$ cat src/rtl/fifo_pkt_writer_pkg.sv
// Shared types and constants for the packet writer: FSM encoding, header layout, sizing and the
// latched header/descriptor record.
package fifo_pkt_writer_pkg;

    localparam int unsigned DataWidth   = 16;
    localparam int unsigned NumPriority = 8;
    localparam int unsigned SramDepth   = 1024;
    localparam int unsigned MaxPktWords = 64;
    localparam int unsigned Aw          = $clog2(SramDepth);
    localparam int unsigned PrioW       = $clog2(NumPriority);
    localparam int unsigned LenW        = 8;

    // Header word field offsets
    localparam int unsigned PrioLsb = 0;
    localparam int unsigned LenLsb  = 8;

    typedef enum logic [1:0] {
        StIdle,
        StData,
        StDrop,
        StDesc
    } pw_state_e;

    typedef struct packed {
        logic [Aw-1:0]    addr;
        logic [LenW-1:0]  len;
        logic [PrioW-1:0] prio;
    } pkt_hdr_t;

endpackage

$ cat src/rtl/fifo_pkt_writer_if.sv
// Bundles the fifo head, SRAM write port, descriptor handshake and release port of the writer.
interface fifo_pkt_writer_if;
    import fifo_pkt_writer_pkg::*;

    logic                 fifo_ready;
    logic                 fifo_sop;
    logic                 fifo_eop;
    logic                 fifo_vld;
    logic [DataWidth-1:0] fifo_data;
    logic                 next_data;

    logic                 sram_wr_en;
    logic [Aw-1:0]        sram_wr_addr;
    logic [DataWidth-1:0] sram_wr_data;

    logic                 desc_vld;
    logic                 desc_ready;
    logic [Aw-1:0]        desc_addr;
    logic [LenW-1:0]      desc_len;
    logic [PrioW-1:0]     desc_prio;
    logic                 desc_len_err;

    logic                 rel_vld;
    logic [LenW-1:0]      rel_len;

    modport master (
        input  fifo_ready, fifo_sop, fifo_eop, fifo_vld, fifo_data, desc_ready, rel_vld, rel_len,
        output next_data, sram_wr_en, sram_wr_addr, sram_wr_data,
        output desc_vld, desc_addr, desc_len, desc_prio, desc_len_err
    );

    modport slave (
        output fifo_ready, fifo_sop, fifo_eop, fifo_vld, fifo_data, desc_ready, rel_vld, rel_len,
        input  next_data, sram_wr_en, sram_wr_addr, sram_wr_data,
        input  desc_vld, desc_addr, desc_len, desc_prio, desc_len_err
    );

endinterface

$ cat src/rtl/fifo_pkt_writer_pkt_space_ctr.sv
// Tracks unreserved SRAM words: reserve, refund and release combine in one cycle, clamped to the
// ring size; ovf_o flags a clamp.
module fifo_pkt_writer_pkt_space_ctr
    import fifo_pkt_writer_pkg::*;
(
    input  logic            clk_i,
    input  logic            rst_ni,
    input  logic            res_en_i,
    input  logic [LenW-1:0] res_len_i,
    input  logic            ref_en_i,
    input  logic [LenW-1:0] ref_len_i,
    input  logic            rel_vld_i,
    input  logic [LenW-1:0] rel_len_i,
    output logic [Aw:0]     free_words_o,
    output logic            ovf_o
);

    // One spare bit so free + refund + release cannot wrap before the clamp
    localparam int unsigned SumW = Aw + 2;
    localparam logic [SumW-1:0] FullSum = SumW'(SramDepth);
    localparam logic [Aw:0] FullWords = (Aw + 1)'(SramDepth);

    logic [Aw:0]     free_q, free_d;
    logic [SumW-1:0] sum;

    always_comb begin
        sum = SumW'(free_q);
        if (res_en_i) sum = sum - SumW'(res_len_i);
        if (ref_en_i) sum = sum + SumW'(ref_len_i);
        if (rel_vld_i) sum = sum + SumW'(rel_len_i);
        ovf_o  = (sum > FullSum);
        free_d = ovf_o ? FullWords : sum[Aw:0];
    end

    always_ff @(posedge clk_i or negedge rst_ni) begin
        if (!rst_ni) begin
            free_q <= FullWords;
        end else begin
            free_q <= free_d;
        end
    end

    assign free_words_o = free_q;

endmodule

$ cat src/rtl/fifo_pkt_writer.sv
// Drains packets from a first-word-fall-through fifo into the SRAM ring with length-based admission,
// then presents one descriptor per packet to the scheduler.
module fifo_pkt_writer
    import fifo_pkt_writer_pkg::*;
(
    input  logic               clk_i,
    input  logic               rst_ni,
    fifo_pkt_writer_if.master  bus,
    output logic [Aw:0]        free_words_o,
    output logic [15:0]        drop_cnt_o,
    output logic               err_pulse_o
);

    pw_state_e            state_q, state_d;
    pkt_hdr_t             hdr_q, hdr_d;
    logic [Aw-1:0]        wptr_q, wptr_d;
    logic [LenW-1:0]      cnt_q, cnt_d;
    logic                 len_err_q, len_err_d;
    logic [15:0]          drop_cnt_q, drop_cnt_d;
    logic                 wr_en_q, wr_en_d;
    logic [Aw-1:0]        wr_addr_q, wr_addr_d;
    logic [DataWidth-1:0] wr_data_q, wr_data_d;
    logic                 err_q;

    logic                 pop, res_en, ref_en, orphan, space_ovf, admit;
    logic [LenW-1:0]      hdr_len, ref_len;
    logic [PrioW-1:0]     hdr_prio;
    logic [Aw:0]          free_words;

    assign hdr_len  = bus.fifo_data[LenLsb +: LenW];
    assign hdr_prio = bus.fifo_data[PrioLsb +: PrioW];
    assign admit    = (hdr_len != '0) && (hdr_len <= LenW'(MaxPktWords)) &&
                      ((Aw + 1)'(hdr_len) <= free_words);
    // cnt never exceeds the declared length, so the unused reservation is non-negative
    assign ref_len  = hdr_q.len - cnt_q;

    always_comb begin
        state_d    = state_q;
        hdr_d      = hdr_q;
        wptr_d     = wptr_q;
        cnt_d      = cnt_q;
        len_err_d  = len_err_q;
        drop_cnt_d = drop_cnt_q;
        wr_en_d    = 1'b0;
        wr_addr_d  = wr_addr_q;
        wr_data_d  = wr_data_q;
        pop        = 1'b0;
        res_en     = 1'b0;
        ref_en     = 1'b0;
        orphan     = 1'b0;
        unique case (state_q)
            StIdle: begin
                if (bus.fifo_ready) begin
                    pop = 1'b1;
                    if (bus.fifo_sop) begin
                        hdr_d.addr = wptr_q;
                        hdr_d.len  = hdr_len;
                        hdr_d.prio = hdr_prio;
                        cnt_d      = '0;
                        len_err_d  = 1'b0;
                        if (admit) begin
                            res_en  = 1'b1;
                            state_d = StData;
                        end else begin
                            state_d = StDrop;
                            if (drop_cnt_q != 16'hFFFF) drop_cnt_d = drop_cnt_q + 16'd1;
                        end
                    end else begin
                        orphan = 1'b1;
                    end
                end
            end
            StData: begin
                if (bus.fifo_ready) begin
                    if (bus.fifo_sop) begin
                        // Next header is left at the head for IDLE to handle
                        len_err_d = 1'b1;
                        ref_en    = 1'b1;
                        state_d   = StDesc;
                    end else begin
                        pop = 1'b1;
                        if (bus.fifo_eop) begin
                            ref_en  = 1'b1;
                            state_d = StDesc;
                        end else if (bus.fifo_vld) begin
                            if (cnt_q < hdr_q.len) begin
                                wr_en_d   = 1'b1;
                                wr_addr_d = wptr_q;
                                wr_data_d = bus.fifo_data;
                                wptr_d    = wptr_q + 1'b1;
                                cnt_d     = cnt_q + 1'b1;
                            end else begin
                                len_err_d = 1'b1;
                            end
                        end
                    end
                end
            end
            StDrop: begin
                if (bus.fifo_ready) begin
                    if (bus.fifo_sop) begin
                        state_d = StIdle;
                    end else begin
                        pop = 1'b1;
                        if (bus.fifo_eop) state_d = StIdle;
                    end
                end
            end
            StDesc: begin
                if (bus.desc_ready) state_d = StIdle;
            end
            default: state_d = StIdle;
        endcase
    end

    always_ff @(posedge clk_i or negedge rst_ni) begin
        if (!rst_ni) begin
            state_q    <= StIdle;
            hdr_q      <= '0;
            wptr_q     <= '0;
            cnt_q      <= '0;
            len_err_q  <= 1'b0;
            drop_cnt_q <= '0;
            wr_en_q    <= 1'b0;
            wr_addr_q  <= '0;
            wr_data_q  <= '0;
            err_q      <= 1'b0;
        end else begin
            state_q    <= state_d;
            hdr_q      <= hdr_d;
            wptr_q     <= wptr_d;
            cnt_q      <= cnt_d;
            len_err_q  <= len_err_d;
            drop_cnt_q <= drop_cnt_d;
            wr_en_q    <= wr_en_d;
            wr_addr_q  <= wr_addr_d;
            wr_data_q  <= wr_data_d;
            err_q      <= orphan | space_ovf;
        end
    end

    fifo_pkt_writer_pkt_space_ctr u_pkt_space_ctr (
        .clk_i        (clk_i),
        .rst_ni       (rst_ni),
        .res_en_i     (res_en),
        .res_len_i    (hdr_len),
        .ref_en_i     (ref_en),
        .ref_len_i    (ref_len),
        .rel_vld_i    (bus.rel_vld),
        .rel_len_i    (bus.rel_len),
        .free_words_o (free_words),
        .ovf_o        (space_ovf)
    );

    assign bus.next_data    = pop;
    assign bus.sram_wr_en   = wr_en_q;
    assign bus.sram_wr_addr = wr_addr_q;
    assign bus.sram_wr_data = wr_data_q;
    assign bus.desc_vld     = (state_q == StDesc);
    assign bus.desc_addr    = bus.desc_vld ? hdr_q.addr : '0;
    assign bus.desc_len     = bus.desc_vld ? cnt_q : '0;
    assign bus.desc_prio    = bus.desc_vld ? hdr_q.prio : '0;
    assign bus.desc_len_err = bus.desc_vld & ((cnt_q != hdr_q.len) | len_err_q);
    assign free_words_o     = free_words;
    assign drop_cnt_o       = drop_cnt_q;
    assign err_pulse_o      = err_q;

endmodule
$ cat src/flat_wrapper.sv
// flat-port wrapper written by rule: the top's interface ports become plain ports
module fifo_pkt_writer_flat import fifo_pkt_writer_pkg::*;
  (clk_i, rst_ni, free_words_o, drop_cnt_o, err_pulse_o, bus_fifo_ready, bus_fifo_sop, bus_fifo_eop, bus_fifo_vld, bus_fifo_data, bus_desc_ready, bus_rel_vld, bus_rel_len, bus_next_data, bus_sram_wr_en, bus_sram_wr_addr, bus_sram_wr_data, bus_desc_vld, bus_desc_addr, bus_desc_len, bus_desc_prio, bus_desc_len_err);
  fifo_pkt_writer_if bus_i ();
  input  logic clk_i;
  input  logic rst_ni;
  output logic [Aw:0] free_words_o;
  output logic [15:0] drop_cnt_o;
  output logic err_pulse_o;
  input wire logic [$bits(bus_i.fifo_ready)-1:0] bus_fifo_ready;
  input wire logic [$bits(bus_i.fifo_sop)-1:0] bus_fifo_sop;
  input wire logic [$bits(bus_i.fifo_eop)-1:0] bus_fifo_eop;
  input wire logic [$bits(bus_i.fifo_vld)-1:0] bus_fifo_vld;
  input wire logic [$bits(bus_i.fifo_data)-1:0] bus_fifo_data;
  input wire logic [$bits(bus_i.desc_ready)-1:0] bus_desc_ready;
  input wire logic [$bits(bus_i.rel_vld)-1:0] bus_rel_vld;
  input wire logic [$bits(bus_i.rel_len)-1:0] bus_rel_len;
  output wire logic [$bits(bus_i.next_data)-1:0] bus_next_data;
  output wire logic [$bits(bus_i.sram_wr_en)-1:0] bus_sram_wr_en;
  output wire logic [$bits(bus_i.sram_wr_addr)-1:0] bus_sram_wr_addr;
  output wire logic [$bits(bus_i.sram_wr_data)-1:0] bus_sram_wr_data;
  output wire logic [$bits(bus_i.desc_vld)-1:0] bus_desc_vld;
  output wire logic [$bits(bus_i.desc_addr)-1:0] bus_desc_addr;
  output wire logic [$bits(bus_i.desc_len)-1:0] bus_desc_len;
  output wire logic [$bits(bus_i.desc_prio)-1:0] bus_desc_prio;
  output wire logic [$bits(bus_i.desc_len_err)-1:0] bus_desc_len_err;
  assign bus_i.fifo_ready = bus_fifo_ready;
  assign bus_i.fifo_sop = bus_fifo_sop;
  assign bus_i.fifo_eop = bus_fifo_eop;
  assign bus_i.fifo_vld = bus_fifo_vld;
  assign bus_i.fifo_data = bus_fifo_data;
  assign bus_i.desc_ready = bus_desc_ready;
  assign bus_i.rel_vld = bus_rel_vld;
  assign bus_i.rel_len = bus_rel_len;
  assign bus_next_data = bus_i.next_data;
  assign bus_sram_wr_en = bus_i.sram_wr_en;
  assign bus_sram_wr_addr = bus_i.sram_wr_addr;
  assign bus_sram_wr_data = bus_i.sram_wr_data;
  assign bus_desc_vld = bus_i.desc_vld;
  assign bus_desc_addr = bus_i.desc_addr;
  assign bus_desc_len = bus_i.desc_len;
  assign bus_desc_prio = bus_i.desc_prio;
  assign bus_desc_len_err = bus_i.desc_len_err;
  fifo_pkt_writer u_core (.clk_i(clk_i), .rst_ni(rst_ni), .bus(bus_i), .free_words_o(free_words_o), .drop_cnt_o(drop_cnt_o), .err_pulse_o(err_pulse_o));
endmodule
$ cat config.mk
export PLATFORM = asap7
export DESIGN_NAME = fifo_pkt_writer_flat
export DESIGN_NICKNAME = d
export VERILOG_FILES = /design/src/rtl/fifo_pkt_writer_pkg.sv /design/src/rtl/fifo_pkt_writer_if.sv /design/src/rtl/fifo_pkt_writer_pkt_space_ctr.sv /design/src/rtl/fifo_pkt_writer.sv /design/src/flat_wrapper.sv
export SDC_FILE = /design/constraint.sdc
export NUM_CORES = 1
export LEC_CHECK = 0
export ABC_CLOCK_PERIOD_IN_PS = 1860
export BUFFER_PORTS_ARGS = -buffer_cell BUFx2_ASAP7_75t_R
export CAP_MARGIN = 10
export CORE_ASPECT_RATIO = 1.2
export CORE_MARGIN = 3
export CORE_UTILIZATION = 59
export CORNER = WC
export CTS_CLUSTER_SIZE = 12
export DETAILED_ROUTE_END_ITERATION = 7
export HOLD_SLACK_MARGIN = 5.0
export PLACE_DENSITY = 0.83
export SLEW_MARGIN = 30
export SYNTH_ARGS = -nofsm -noshare
export SYNTH_HDL_FRONTEND = slang
export SYNTH_HIERARCHICAL = 1
export SYNTH_MINIMUM_KEEP_SIZE = 0
export SYNTH_SLANG_ARGS = --single-unit
$ cat constraint.sdc
# times in ps, capacitances in fF
create_clock -name clk_i -period 1860 [get_ports clk_i]
set_input_delay 93 -clock clk_i [delete_from_list [all_inputs] [get_ports clk_i]]
set_output_delay 93 -clock clk_i [all_outputs]
set_load 0.5 [all_outputs]
==> results of run 1 <==
==> where the power goes <==
group,internal [µW],switching [µW],total [µW]
sequential,66.7,18.3,85.2
clock,10.0,17.6,27.7
combinational,83.2,84.9,169
total,160,121,282
==> per-layer routing <==
| layer | vias to the layer above | wire length [µm] | part of all wire (%) |
|---|---|---|---|
| M7 | - | 0 | 0 |
| M6 | 0 | 0 | 0 |
| M5 | 2 | 117 | 4.7 |
| M4 | 100 | 304 | 12 |
| M3 | 564 | 1310 | 52 |
| M2 | 4472 | 782 | 31 |
| M1 | 3019 | - | - |
==> logic make-up after synthesis <==
| family | count (synthesis) | share of synthesized area (%) |
|---|---|---|
| buffers and inverters | 158 | 9.09 |
| XOR/XNOR | 70 | 10.2 |
| flip-flops | 97 | 33.2 |
| AND/OR/NAND/NOR | 302 | 25.7 |
| adder cells (fa/ha/maj) | 30 | 4.28 |
| AO/OA/AOI/OAI | 169 | 17.4 |
| other | 2 | 0.0790 |
==> cell usage after synthesis, types with 5 or more instances <==
cell type | count | area share [%]
NAND2x1 | 46 | 3.6
FAx1 | 11 | 2.0
AOI211x1 | 6 | 0.95
AO21x1 | 52 | 4.1
OAI21x1 | 17 | 1.8
OA21x2 | 31 | 2.9
OA211x2 | 20 | 2.1
AO22x1 | 7 | 0.83
OR2x2 | 17 | 1.3
XNOR2x2 | 45 | 6.5
DFFASRHQNx1 | 97 | 33
NOR3x1 | 5 | 0.72
AOI21x1 | 15 | 1.6
BUFx2 | 33 | 2.2
AND4x1 | 13 | 1.2
AND5x1 | 5 | 0.53
INVx1 | 103 | 4.1
NAND3x1 | 6 | 0.87
MAJx2 | 19 | 2.3
OR3x1 | 34 | 2.7
OR5x1 | 9 | 0.95
OR4x1 | 29 | 2.7
BUFx6f | 12 | 1.6
XOR2x2 | 18 | 2.6
AND2x2 | 38 | 3.0
XNOR2x1 | 6 | 0.95
AND3x1 | 64 | 5.1
NOR2x1 | 33 | 2.6
==> path summary, 6_finish.rpt <==
path / start / end / slack [ps] / depth (start not counted)
max reg2reg: u_core/u_pkt_space_ctr/free_words_o[4] / u_core/err_pulse_o / 271 / 24
max in group asynchronous: rst_ni / u_core/u_pkt_space_ctr/free_words_o[10] / 1578 / 2
min reg2reg: u_core/hdr_q[18] / u_core/hdr_q[18] / 86 / 1
max: u_core/u_pkt_space_ctr/free_words_o[4] / u_core/err_pulse_o / 271 / 24
min: bus_fifo_data[1] / u_core/hdr_q[1] / 21 / 2
min in group asynchronous: rst_ni / u_core/bus.sram_wr_data[6] / 24 / 1
==> flip-flops by register name, indices dropped and copies added, names as in the netlist <==
name                                 count
u_core/cnt_q                             8
u_core/state_q                           2
u_core/err_pulse_o                       1
u_core/len_err_q                         1
u_core/u_pkt_space_ctr/free_words_o     11
u_core/bus.sram_wr_addr                 10
u_core/hdr_q                            21
u_core/drop_cnt_o                       16
u_core/wptr_q                           10
u_core/bus.sram_wr_data                 16
u_core/bus.sram_wr_en                    1
==> cell type report <==
type	count	area share, %
clock buffers	10	0.890
clock inverters	6	0.676
inverters	105	3.79
multi-input cells	571	51.9
flip-flops and latches	97	29.9
well taps	108	2.56
tie cells	97	3.45
repair buffers	114	6.81
==> metrics by stage <==
stage	area [µm²]	power, µW
after floorplan	115	232
after global routing	123	293
after detailed placement	121	256
after CTS	123	282
final	123	282
after global placement	121	254
==> cells in the final DEF, fill, tap and decap left out, drive strengths merged, types with 7 or more instances in the layout <==
cell and instances:
DFFASRHQN 97, MAJ 19, OR2 17, AND3 64
NOR2 33, OA21 31, AO21 53, AOI21 15
TIEHI 97, XOR2 19, OA211 20, OR3 34
BUF 124, OR4 29, AND2 39, FA 11
OR5 9, NAND2 48, XNOR2 51, AO22 7
INV 110, OAI21 17, AND4 13
==> critical path: stages, from the launching register on <==
cell and delay [ps]:
DFFASRHQNx1 161, INVx1 119, INVx1 55, OAI21x1 26, OR3x1 30, AO21x1 30
AND3x1 110, INVx1 98, OA21x2 63, FAx1 48, FAx1 73, FAx1 82
INVx1 48, OR3x1 51, AO21x1 34, AO33x2 63, AO221x1 48, AND4x1 37
OR2x2 43, AO21x1 39, AO32x1 86, AO31x2 39, OR4x1 102, OAI21x1 32
OR2x2 36
==> results_dict.tcl, run 1 <==
set metrics [dict create \
    cts_tree "built" \
    ant_nets 0 \
    gp_congestion 0.594 \
    die_area_um2 389 \
    hold_viol_final 0 \
    ir_drop_mv 0.694 \
    critical_path_class "reg2reg" \
    hold_ws_ps 20.9 \
    initial_core_util_pct 60.9 \
    coreArea_um2 182 \
    ctsHoldBuffers 0 \
    setup_tns_ps 0 \
    vias 8157 \
    antennaDiodeCount 0 \
    leakagePower_uw 1.29 \
    busiest_layer "M3" \
    wl_per_cell_um 2.27 \
    numCtsBuffers 9 \
    dp_slack_ps 305 \
    max_freq_ghz 0.629 \
    grt_pass1_wl_um 3810 \
    post-dp-hpwl_um 1980 \
    status "finished, final reports clean" \
    grt_pass1_vias 7291 \
    yosysSeqAreaShare_pct 33.2 \
    netlist_area_um2 111 \
    use_m4_pct 3.03 \
    postSynthAreaPerCell_um2 0.134 \
    postLayoutCoreUtil_pct 67.6 \
    cts_root_buffer "BUFx4" \
    cap_violations 0 \
    ys_warn_count 34 \
    num-fill-cells 1002 \
    setup_viol 0 \
    critPathRequiredTime_ps 1930 \
    dr.pass1.iters 4 \
    ys_async_sr_fraction_pct 100 \
    via_per_inst 7.36 \
    fin_crit_sh_pct 85.4 \
    die_h_um 21.0 \
    h-tree-depth 3 \
    slew_viol_final 0 \
    tightest_slew_ps 214 \
    ys_types 48 \
    critPathCaptureType "flop" \
    p_per_area_nw_per_um2 2300 \
    grtUsagem3_pct 16.3 \
    area_delta_synth_final_pct 11.0 \
    ctsResizeCount 0 \
    gr-usage-all-layers_pct 7.53 \
    final_nets 1038 \
    register_area_um2 36.8 \
    cts_sinks 97 \
    relSlewSlack_pct 33.0 \
    multi_input_area_um2 63.8 \
    worst_setup_path_start_kind "flop" \
    worstPathMaxFanout 17 \
    drc 0 \
    grt_overflow 0 \
    numPortBuffers 110 \
    m2_usage_pct 14.9 \
    cp.arrival_ps 1659 \
    die_w_um 18.5 \
    placed_cells_incl_taps 1092 \
    drive_gt1_share_pct 33.4 \
    synthCells 828 \
    clockBufferDepth 2 \
    clk_pin_slew_ps 49 \
    grt_max_degree 58 \
    drtIter0Drc 327 \
    synth-seq-cells 97 \
    drt_wl_total_um 2510 \
    clk_latency_ps 97 \
    fin_cells 1108 \
    hold_path_class "in2reg" \
    postCtsSetupBuffers 0 \
    rsz0062_at_grt "false" \
    synth-main-ff-cell "DFFASRHQNx1" \
    clock-skew-final_ps 7.40 \
    fin_crit_ps 1589 \
    boundaryPins 111 \
    finalWorstSetupSlack_ps 271 \
    num_rows 54 \
]
Note: power is estimated with default switching activity, not from simulation.
==> inputs of run 2 (changes only) <==
Settings changed: ABC_CLOCK_PERIOD_IN_PS 1860 to 1502, CORE_MARGIN 3 to not set, CTS_CLUSTER_DIAMETER set to 30.
Clock period 1860 ps to 1502 ps, I/O delays scaled along.
==> run 2 against run 1 <==
Compared with the run above:
- final area rose by 1.8%
- combinational power up 25%
- core utilization about the same
- global-route usage up 3.7 points
- die area shrank 37%
- sequential power up 22%
- sequential share of layout area shrank 0.52 points
- flip-flop and latch count unchanged
==> results_dict.tcl, run 2 (synthesis gave the netlist of run 1 again) <==
set metrics [dict create \
    max_freq_ghz 0.698 \
    cts_sinks 97 \
    drive_gt1_share_pct 34.4 \
    largest_register "u_core/hdr_q" \
    p_per_area_nw_per_um2 2820 \
    ant_nets 0 \
    status "finished, final reports clean" \
    area_delta_synth_final_pct 13.0 \
    worstPathMaxFanout 12 \
    post-dp-hpwl_um 1780 \
    ir_drop_mv 0.913 \
    die_w_um 14.5 \
    numPortBuffers 110 \
    cap_violations 0 \
    vias 8254 \
    gr-usage-all-layers_pct 11.3 \
    dr.pass1.iters 6 \
    setup_tns_ps 0 \
    drtIter0Drc 267 \
    grt_pass1_vias 7666 \
    dr_wl_m4_um 221 \
    tightest_slew_ps 208 \
    gp_congestion 0.614 \
    critical_path_class "reg2reg" \
    final_nets 1054 \
    leakagePower_uw 1.33 \
    largest_reg_flops 21 \
    wl_per_cell_um 2.05 \
    die_h_um 17.0 \
    h-tree-depth 3 \
    die_area_um2 247 \
    coreArea_um2 185 \
    slew_viol_final 0 \
    initial_core_util_pct 59.7 \
    via_per_inst 7.33 \
    cp.arrival_ps 1502 \
    path_cells "INVx1 > XOR2x2 > OR3x1 > AO21x1 > AND3x1 > INVx1 > NAND2x1 > OA21x2 > FAx1 > FAx1 > FAx1 > INVx1 > OR3x1 > AND2x2 > AO33x2 > AO221x1 > AND4x1 > OR2x2 > AO21x1 > AO32x1 > AND3x1 > OR4x1 > OAI21x1 > OR2x2" \
    num_rows 55 \
    boundaryPins 111 \
    clk_pin_slew_ps 51 \
    crit_path_top_delay_cell "DFFASRHQNx1" \
    setup_viol 0 \
    fin_crit_ps 1433 \
    critical_path.max_stage_delay_ps 144 \
    antennaDiodeCount 0 \
    cts_tree "built" \
    routed-wl-m3_um 1260 \
    ctsResizeCount 0 \
    postCtsSetupBuffers 0 \
    drc 0 \
    postLayoutCoreUtil_pct 67.5 \
    relSlewSlack_pct 35.1 \
    worst_setup_path_start_kind "flop" \
    num-fill-cells 956 \
    final_common_cell "BUFx2" \
    critPathRequiredTime_ps 1571 \
    wl_m2_um 755 \
    clk_latency_ps 100 \
    critPathCaptureType "flop" \
    clockBufferDepth 2 \
    clock-skew-final_ps 9.17 \
    grt_max_degree 59 \
    grt_overflow 0 \
    grt_pass1_wl_um 3650 \
    drt_wl_total_um 2310 \
    crit_buf_inv 3 \
    cts_root_buffer "BUFx4" \
    numCtsBuffers 9 \
    crit_family "simple AND/OR/NAND/NOR gates" \
    final_cell_mix "BUFx2 (123), INVx1 (103), DFFASRHQNx1 (97), TIEHIx1 (97), AND3x1 (64)" \
    fin_crit_sh_pct 95.4 \
    hold_viol_final 0 \
    rsz0062_at_grt "false" \
    hold_path_class "in2reg" \
]
==> run 2: changes by cell type in the layout (fill, tap and decap cells not counted), sizes merged <==
cell     change
BUF         +16
CKINVDC      +2
INV          -2
==> run 2: tightest hold or removal path, cell delays in order <==
cell and delay [ps]:
BUFx2 23, AND3x1 21, AO21x1 26
==> run 2: layer usage <==
| layer | vias to the layer above | GRT usage, % | part of all wire [%] |
|---|---|---|---|
| M1 | 3051 | - | - |
| M2 | 4544 | 24.3 | 33 |
| M3 | 579 | 25.4 | 54 |
| M4 | 80 | 2.44 | 9.6 |
| M5 | 0 | 2.48 | 3.3 |
| M6 | 0 | 0 | 0 |
| M7 | - | 0 | 0 |
==> run 2: path summary, 6_finish.rpt <==
kind | startpoint | endpoint | slack (ps) | cells after the start
max in group asynchronous | rst_ni | u_core/u_pkt_space_ctr/free_words_o[10] | 1296 | 4
worst min register to register | u_core/hdr_q[16] | u_core/hdr_q[16] | 88 | 1
worst min-delay path | bus_fifo_data[7] | u_core/bus.sram_wr_data[7] | 14 | 3
worst max register to register | u_core/u_pkt_space_ctr/free_words_o[6] | u_core/err_pulse_o | 69 | 24
worst max-delay path | u_core/u_pkt_space_ctr/free_words_o[6] | u_core/err_pulse_o | 69 | 24
min in group asynchronous | rst_ni | u_core/bus.sram_wr_addr[5] | 20 | 3
==> run 2: layout make-up <==
type	instances	area, µm²	share of cell area (%)
sequential	97	36.8	29.4
tie	97	4.24	3.39
timing repair buffer	130	10.0	8.00
multi-input combinational	571	63.8	51.0
inverter	105	4.65	3.72
tap	110	3.21	2.56
clock inverter	6	1.30	1.04
clock buffer	10	1.12	0.898
==> run 2: timing repair <==
item,CTS,global route
hold buffers,3,2
hold endpoints to repair,3,12
endpoints found under the setup margin,0,0
==> run 2: power breakdown <==
part / internal [µW] / switching, µW / total, µW
sequential: 82.5 / 21.6 / 104
clock: 13.1 / 22.6 / 35.8
combinational: 104 / 107 / 212
==> run 2: stage by stage <==
stage          total power, µW  setup slack (ps)  hold slack, ps  instances  cell area (µm²)
2_1_floorplan              287              86.6            32.3        923              115
3_3_place_gp               313              96.8            87.5       1100              121
3_5_place_dp               315              75.4            87.4       1103              122
4_1_cts                    351              86.1            11.6       1122              124
5_1_grt                    364              23.5            8.99       1126              125
6_report                   352              68.5            14.4       1126              125
==> inputs of run 3 (changes only) <==
Settings changed: ABC_CLOCK_PERIOD_IN_PS 1502 to 1500, MAX_ROUTING_LAYER set to M5, REMOVE_ABC_BUFFERS set to 1.
Clock period 1502 ps to 1500 ps, I/O delays scaled along.
==> run 3 against run 2 <==
Compared with the run above:
- cell count is the same
- register-to-register slack better by 30 ps
- sequential share of layout area fell by 0.089 points
- critical path type unchanged
- clock power hardly changed
- die area stayed put
- core utilization rose by 0.20 points
- critical path depth is the same
- sequential power about the same
- flip-flop and latch count stayed put
- via count is 0.50% higher
- maximum frequency up 2.3%
==> results_dict.tcl, run 3 (synthesis gave the netlist of run 1 again) <==
set metrics [dict create \
    status "finished, final reports clean" \
    die_h_um 17.0 \
    tightest_slew_ps 204 \
    vias 8295 \
    worstPathMaxFanout 23 \
    critical_path.max_stage_delay_ps 121 \
    relSlewSlack_pct 36.4 \
    via_per_inst 7.37 \
    boundaryPins 111 \
    rsz0062_at_grt "false" \
    cts_tree "built" \
    largest_reg_flops 21 \
    final_cell_mix "BUFx2 (123), INVx1 (103), DFFASRHQNx1 (97), TIEHIx1 (97), AND3x1 (64)" \
    ir_drop_mv 0.848 \
    ff2ff_path_depth 24 \
    worst_setup_path_start_kind "flop" \
    grt_pass1_wl_um 3640 \
    cts_sinks 97 \
    final_nets 1054 \
    register_area_um2 36.8 \
    numPortBuffers 110 \
    max_freq_ghz 0.714 \
    critPathCaptureType "flop" \
    coreArea_um2 185 \
    largest_register "u_core/hdr_q" \
    clk_latency_ps 99 \
    setup_viol 0 \
    clk_pin_slew_ps 52 \
    crit_buf_inv 3 \
    drt_wl_total_um 2320 \
    cap_violations 0 \
    grt_pass1_vias 7470 \
    drtIter0Drc 186 \
    worst-path-stages 24 \
    ctsResizeCount 0 \
    postCtsSetupBuffers 0 \
    numCtsBuffers 9 \
    hold_path_class "in2reg" \
    ff2ff_setup_slack_ps 98 \
    drive_gt1_share_pct 34.4 \
    crit_family "simple AND/OR/NAND/NOR gates" \
    num-fill-cells 983 \
    grt_overflow 0 \
    setup_tns_ps 0 \
    final_area_um2 125 \
    fin_crit_ps 1402 \
    cp.arrival_ps 1479 \
    ctsHoldBuffers 4 \
    die_area_um2 247 \
    post_dp_cell_area_um2 122 \
    gp_congestion 0.664 \
    postLayoutCoreUtil_pct 67.7 \
    gr-usage-all-layers_pct 14.8 \
    ant_nets 0 \
    critical_path_class "reg2reg" \
    cts_root_buffer "BUFx4" \
    wl_per_cell_um 2.06 \
    leakagePower_uw 1.33 \
    clockBufferDepth 2 \
    antennaDiodeCount 0 \
    multi_input_area_um2 63.8 \
    path_cells "INVx1 > OR4x1 > OR3x1 > AO21x1 > AND3x1 > BUFx3 > NAND2x2 > NOR3x1 > OR5x1 > XNOR2x2 > FAx1 > INVx1 > OR3x1 > AND2x2 > AO33x2 > AO221x1 > AND4x1 > OR2x2 > AO21x1 > AO32x1 > AO31x2 > OR4x1 > OAI21x1 > OR2x2" \
    placed_cells_incl_taps 1103 \
    area_delta_synth_final_pct 13.3 \
    die_w_um 14.5 \
    critPathRequiredTime_ps 1578 \
    hold_viol_final 0 \
    crit_path_top_delay_cell "DFFASRHQNx1" \
    fin_crit_sh_pct 93.4 \
    hold_ws_ps 11.8 \
    drc 0 \
    num_rows 55 \
    initial_core_util_pct 59.7 \
    dr.pass1.iters 4 \
    post-dp-hpwl_um 1760 \
    slew_viol_final 0 \
    final_common_cell "BUFx2" \
    p_per_area_nw_per_um2 2810 \
    h-tree-depth 3 \
    hold_depth 3 \
    fin_cells 1126 \
    grt_max_degree 64 \
    clock-skew-final_ps 7.77 \
]
## run 3: changes by cell type in the layout (fill, tap and decap cells not counted), moves of 2 or more
cell          delta
BUFx3            -3
BUFx6f           +2
CKINVDCx5p33     -3
CKINVDCx6p67     +3
## run 3: tightest hold or removal path, cell delays in order
cell	delay (ps)
BUFx2	23
AND3x1	21
AO21x1	26
## run 3: final cells by class
cell class                      instances  share of cell area (%)
Multi-Input combinational cell        571                    50.8
Clock buffer                            9                   0.732
Tap cell                              110                    2.56
Timing Repair Buffer                  130                    8.14
Inverter                              105                    3.71
Tie cell                               97                    3.38
Sequential cell                        97                    29.3
Clock inverter                          7                    1.34
## run 3: power breakdown
part,leakage (µW),internal [µW],switching [µW]
clock,0.0301,11.8,23.8
sequential,0.219,82.6,20.8
combinational,1.08,105,107
## run 3: worst paths after layout
path | end | start
max | u_core/err_pulse_o | u_core/u_pkt_space_ctr/free_words_o[9]
min | u_core/bus.sram_wr_data[3] | bus_fifo_data[3]
max reg2reg | u_core/err_pulse_o | u_core/u_pkt_space_ctr/free_words_o[9]
min reg2reg | u_core/hdr_q[15] | u_core/hdr_q[15]
max in group asynchronous | u_core/u_pkt_space_ctr/free_words_o[10] | rst_ni
min in group asynchronous | u_core/bus.sram_wr_data[7] | rst_ni
## run 3: per-stage QoR
stage / power, µW / setup WS (ps)
6_report: 352 / 98.5
5_1_grt: 364 / 67.3
4_1_cts: 350 / 115
3_5_place_dp: 315 / 97.1
3_3_place_gp: 313 / 119
2_1_floorplan: 272 / 9.85
## run 3: per-layer routing
metal,global-route usage [%],wire [µm],up-vias
M4,2.75,227,81
M7,-,0,-
M1,-,-,3054
M2,25.3,788,4576
M6,-,0,0
M5,2.73,76,0
M3,24.5,1230,584
